## config.mk

```make
export PLATFORM = ihp-sg13g2
export DESIGN_NAME = fnd_scan_ctrl
export DESIGN_NICKNAME = d
export VERILOG_FILES = /design/src/rtl/fnd_pkg.sv /design/src/rtl/decoder_7seg.sv /design/src/rtl/fnd_scan_ctrl.sv
export SDC_FILE = /design/constraint.sdc
export NUM_CORES = 1
export LEC_CHECK = 0
export ABC_AREA = 0
export BUFFER_PORTS_ARGS = -buffer_cell sg13g2_buf_2
export CAP_MARGIN = 20
export CORE_AREA = 24 24 139 142
export CTS_CLUSTER_SIZE = 4
export DETAILED_ROUTE_END_ITERATION = 16
export DIE_AREA = 0 0 163 166
export PLACE_DENSITY = 0.61
export SYNTH_ARGS = -nofsm -noshare
export SYNTH_HDL_FRONTEND = slang
export SYNTH_HIERARCHICAL = 1
export SYNTH_SLANG_ARGS = --single-unit
```

## constraint.sdc

```tcl
create_clock -name clk -period 2.6 [get_ports clk]
set_clock_uncertainty 0.15 [all_clocks]
set_input_delay 0.13 -clock clk [delete_from_list [all_inputs] [get_ports clk]]
set_output_delay 0.13 -clock clk [all_outputs]
set_load 0.01 [all_outputs]
```

## src/rtl/fnd_pkg.sv

```systemverilog
// rtl/fnd_pkg.sv - shared constants and helpers for the FND scan controller
package fnd_pkg;

  localparam logic ST_BLANK = 1'b0;
  localparam logic ST_DRIVE = 1'b1;

  localparam logic [7:0] SEG_BLANK  = 8'hFF;
  localparam logic [3:0] COM_OFF    = 4'b1111;
  localparam int         NUM_DIGITS = 4;

  // 1 when every nibble from digit i upward is zero (leading-zero test).
  function automatic logic upper_zero(input logic [15:0] v, input logic [1:0] i);
    logic z;
    z = 1'b1;
    for (int j = 0; j < NUM_DIGITS; j++) begin
      if (j >= int'(i) && v[4*j +: 4] != 4'h0) z = 1'b0;
    end
    return z;
  endfunction

endpackage

```

## src/rtl/decoder_7seg.sv

```systemverilog
// rtl/decoder_7seg.sv - hex nibble to active-low 7-segment pattern, dp dark
module decoder_7seg (
  input  logic [3:0] hex_value,
  output logic [7:0] seg_7
);

  always_comb begin
    case (hex_value)
      4'h0: seg_7 = 8'hC0;
      4'h1: seg_7 = 8'hF9;
      4'h2: seg_7 = 8'hA4;
      4'h3: seg_7 = 8'hB0;
      4'h4: seg_7 = 8'h99;
      4'h5: seg_7 = 8'h92;
      4'h6: seg_7 = 8'h82;
      4'h7: seg_7 = 8'hF8;
      4'h8: seg_7 = 8'h80;
      4'h9: seg_7 = 8'h90;
      4'hA: seg_7 = 8'h88;
      4'hB: seg_7 = 8'h83;
      4'hC: seg_7 = 8'hC6;
      4'hD: seg_7 = 8'hA1;
      4'hE: seg_7 = 8'h86;
      default: seg_7 = 8'h8E;
    endcase
  end

endmodule

```

## src/rtl/fnd_scan_ctrl.sv

```systemverilog
// rtl/fnd_scan_ctrl.sv - 4-digit common-anode FND scan with blanking gap,
// per-digit enable, decimal points and leading-zero blanking.
module fnd_scan_ctrl
  import fnd_pkg::*;
#(
  parameter int SCAN_DIV  = 100_000,
  parameter int BLANK_CYC = 1_000
) (
  input  logic        clk,
  input  logic        reset_n,
  input  logic [15:0] value,
  input  logic [3:0]  digit_en,
  input  logic [3:0]  dp_en,
  input  logic        lz_blank,
  output logic [7:0]  seg_7,
  output logic [3:0]  com,
  output logic        frame_tick
);

  localparam int             CW         = $clog2(SCAN_DIV);
  localparam logic [CW-1:0]  CNT_MAX    = CW'(SCAN_DIV - 1);
  localparam logic [CW-1:0]  BLANK_END  = CW'((BLANK_CYC == 0) ? 0 : BLANK_CYC - 1);
  localparam logic           SKIP_BLANK = (BLANK_CYC == 0);

  logic [CW-1:0] cnt_q, cnt_d;
  logic [1:0]    idx_q, idx_d;
  logic          state_q, state_d;
  logic [15:0]   shadow_q, shadow_d;
  logic [3:0]    com_q, com_d;
  logic [7:0]    seg_q, seg_d;
  logic          tick_q, tick_d;

  logic          frame_start;
  logic [15:0]   shadow_eff;
  logic [3:0]    nibble;
  logic [7:0]    dec_seg;
  logic          lit;
  logic          drive;

  decoder_7seg u_dec (
    .hex_value (nibble),
    .seg_7     (dec_seg)
  );

  always_comb begin
    // The frame-start cycle already displays the freshly captured value.
    frame_start = (cnt_q == '0) && (idx_q == 2'd0);
    shadow_eff  = frame_start ? value : shadow_q;
    shadow_d    = shadow_eff;
    nibble      = shadow_eff[{idx_q, 2'b00} +: 4];

    if (cnt_q == CNT_MAX) begin
      cnt_d   = '0;
      idx_d   = idx_q + 2'd1;
      state_d = SKIP_BLANK ? ST_DRIVE : ST_BLANK;
    end else begin
      cnt_d   = cnt_q + CW'(1);
      idx_d   = idx_q;
      state_d = (state_q == ST_BLANK && cnt_q == BLANK_END) ? ST_DRIVE : state_q;
    end

    drive = (state_q == ST_DRIVE) || SKIP_BLANK;
    lit   = digit_en[idx_q] &&
            !(lz_blank && idx_q != 2'd0 && upper_zero(shadow_eff, idx_q));

    tick_d = frame_start;
    if (drive && lit) begin
      com_d = ~(4'b0001 << idx_q);
      // Decoder leaves dp dark; pull it low here when requested.
      seg_d = {dec_seg[7] & ~dp_en[idx_q], dec_seg[6:0]};
    end else begin
      com_d = COM_OFF;
      seg_d = SEG_BLANK;
    end
  end

  always_ff @(posedge clk or negedge reset_n) begin
    if (!reset_n) begin
      cnt_q    <= '0;
      idx_q    <= 2'd0;
      state_q  <= ST_BLANK;
      shadow_q <= 16'h0000;
      com_q    <= COM_OFF;
      seg_q    <= SEG_BLANK;
      tick_q   <= 1'b0;
    end else begin
      cnt_q    <= cnt_d;
      idx_q    <= idx_d;
      state_q  <= state_d;
      shadow_q <= shadow_d;
      com_q    <= com_d;
      seg_q    <= seg_d;
      tick_q   <= tick_d;
    end
  end

  assign com        = com_q;
  assign seg_7      = seg_q;
  assign frame_tick = tick_q;

endmodule
```

==> run metrics <==
#FFs+latches synth 49; Clock Tree Buf Depth 2; Total Wirelength 7.62 mm; Detailed Route Iter0 Violations 93; syn avg cell area 19.9 sq um; post-DR vias/cell 5.80; Well Taps 0; leakage power 510 nW; IO Port Bufs 39; Initial Util 34.9%; Area growth, synth to finish 15.9%; Setup Crit Path Kind flip-flop to flip-flop; Die ar. 0.0271 sq mm; setup ws final 0.305 ns; Syn Nets 255; WL Metal2 3.82 mm; final hold vios 0; vias in the first global route 1940; Startpoint Class flip-flop; register area 0.00240 sq mm; Metal4 routed WL 53 um; worst slew pin tran 0.370 ns; Setup Slack @ Placement 0.337 ns; final setup vio count 0; routability cong. 0.512; Final Max Tran Viols 0; first-pass GRT wire length 12.2 mm; Util after Layout 40.5%; Worst Hold Slack 0.0742 ns; Syn Std Cell Area 0.00454 sq mm; Tot GR Track Use 4.00%; most frequent cells in the layout dfrbpq_1 (49), buf_2 (39), inv_1 (31), nor2_1 (20), dlygate4sd3_1 (17); outcome completed; CTS tree done; Die Ht 166 um; crit-path max FO 8; clk sinks 49; max-fanout violation count 0; Worst setup EP type flip-flop; cell row count 30; PwrDens 266 mW/mm^2; Core ar. 0.0130 sq mm; WL Metal3 3.75 mm; count of cell types in the netlist 35; most common cell after layout, fill and taps aside dfrbpq_1; PostCTS Resize Cnt 0; WL/cell 24.8 um; aggregate negative setup slack 0 ns; Peak VDD IR 1750 uV; post-route ant nets 0; Synth Warn # 4; clk root buf buf_4; share of layout cells above drive strength 1 18.6%; largest net degree at the start of global routing 9; Top Layer Used Metal4; Remaining Overflow, GRT 0; TritonRoute pass-1 iters 4; hold crit path type primary input to flip-flop; crit path time final 2.29 ns; Ports 40; chip width 163 um; DR DRC count 0; CTS Buf Count 9; Synth Instances 228; Worst-path clk slew 0.05 ns; Seq/Total Area, Yosys 52.8%; Critical Path RT 2.56 ns; NumNets Final 329; DR vias 1782; antenna cells 0; fin cells 307; Detail Placement HPWL 5.90 mm; fmax 0.436 GHz; placed insts 274; max cap viols 0; worst skew pair latency 0.23 ns; RSZ-0062 raised after global routing no; crit path DAT 2.25 ns; H-tree levels 3; Fillers 806; headroom to the max-slew limit 85.3%; Final period util 88.3%; Multi-input gate area 0.00181 sq mm; initial antenna violation count 0
state kept, by name, summed over array words and instances, names as in the netlist:
signal and cells:
seg_7 8, drive 1, idx_q 2, com 4, cnt_q 17, frame_tick 1
shadow_q 16
worst max-delay path: stages, from the launching register on:
cell and delay, ns:
dfrbpq_1 0.26, or4_1 0.24, nor4_2 0.18, and2_1 0.21, buf_1 0.17, mux2_1 0.20, mux4_1 0.26, buf_1 0.16
and2_1 0.12, a22oi_1 0.09, nand2b_1 0.07, nor2_1 0.05
metal layers:
layer / up-vias / GRT usage (%)
Metal1: 978 / -
Metal2: 792 / 9.46
Metal3: 12 / 6.78
Metal4: 0 / 0
Metal5: - / 0
final cells by class:
cell class,count,area share [%]
clock buffer,9,2.48
clock inverter,7,0.723
inverter,24,2.48
multi-input combinational,145,34.4
sequential,49,45.6
tie,1,0.138
timing repair buffer,72,14.2
synth_stat cells, drive strengths merged:
cell	n	area share [%]
dfrbpq	49	53
inv	24	2.9
nor2	21	3.4
mux2	18	7.3
xnor2	12	3.8
nand2	10	1.7
nand3	10	2.0
buf	9	4.2
nor4	8	2.4
o21ai	8	1.6
a21oi	7	1.5
and2	6	1.2
mux4	6	5.0
xor2	6	1.9
a22oi	5	1.2
nor2b	5	1.1
nand2b	4	0.80
nand4	4	0.96
nor3	4	0.80
and3	3	0.84
or3	3	0.84
and4	2	0.64
or4	2	0.64
or2	1	0.20
tiehi	1	0.16
per-stage QoR:
stage / cell area [sq um] / power (mW)
after floorplan: 4540 / 1.07
after detailed placement: 4820 / 1.09
after global placement: 4820 / 1.09
after CTS: 5270 / 1.41
after global routing: 5270 / 1.44
final: 5270 / 1.40
cells by family after synthesis:
logic type | count (synthesis) | synth area share, %
AO/OA/AOI/OAI | 20 | 4.31
XOR/XNOR | 18 | 5.75
buffers and inverters | 33 | 7.11
flip-flops | 49 | 52.8
multiplexers | 24 | 12.3
other | 1 | 0.160
AND/OR/NAND/NOR | 83 | 17.5
path summary, 6_finish.rpt:
check                       startpoint          end  slack (ns)  depth (start not counted)
max in group asynchronous      reset_n  shadow_q[2]        1.23                          5
setup reg to reg              idx_q[1]     seg_7[5]        0.31                         11
hold / removal             digit_en[0]       com[1]        0.07                          5
min in group asynchronous      reset_n    cnt_q[10]        0.36                          2
setup / recovery              idx_q[1]     seg_7[5]        0.31                         11
hold reg to reg              cnt_q[11]    cnt_q[11]        0.15                          1
power breakdown:
part / internal [mW] / switching [mW] / total (mW)
combinational: 0.0438 / 0.0332 / 0.0770
sequential: 1.01 / 0.00487 / 1.02
clock: 0.136 / 0.169 / 0.305
total: 1.19 / 0.207 / 1.40
timing repair:
| item | in CTS | in global routing |
|---|---|---|
| setup buffers | 0 | 0 |
| hold buffers | 17 | 0 |
| endpoints found under the hold margin | 22 | 0 |
No activity file was read; power rests on OpenSTA's default activity.
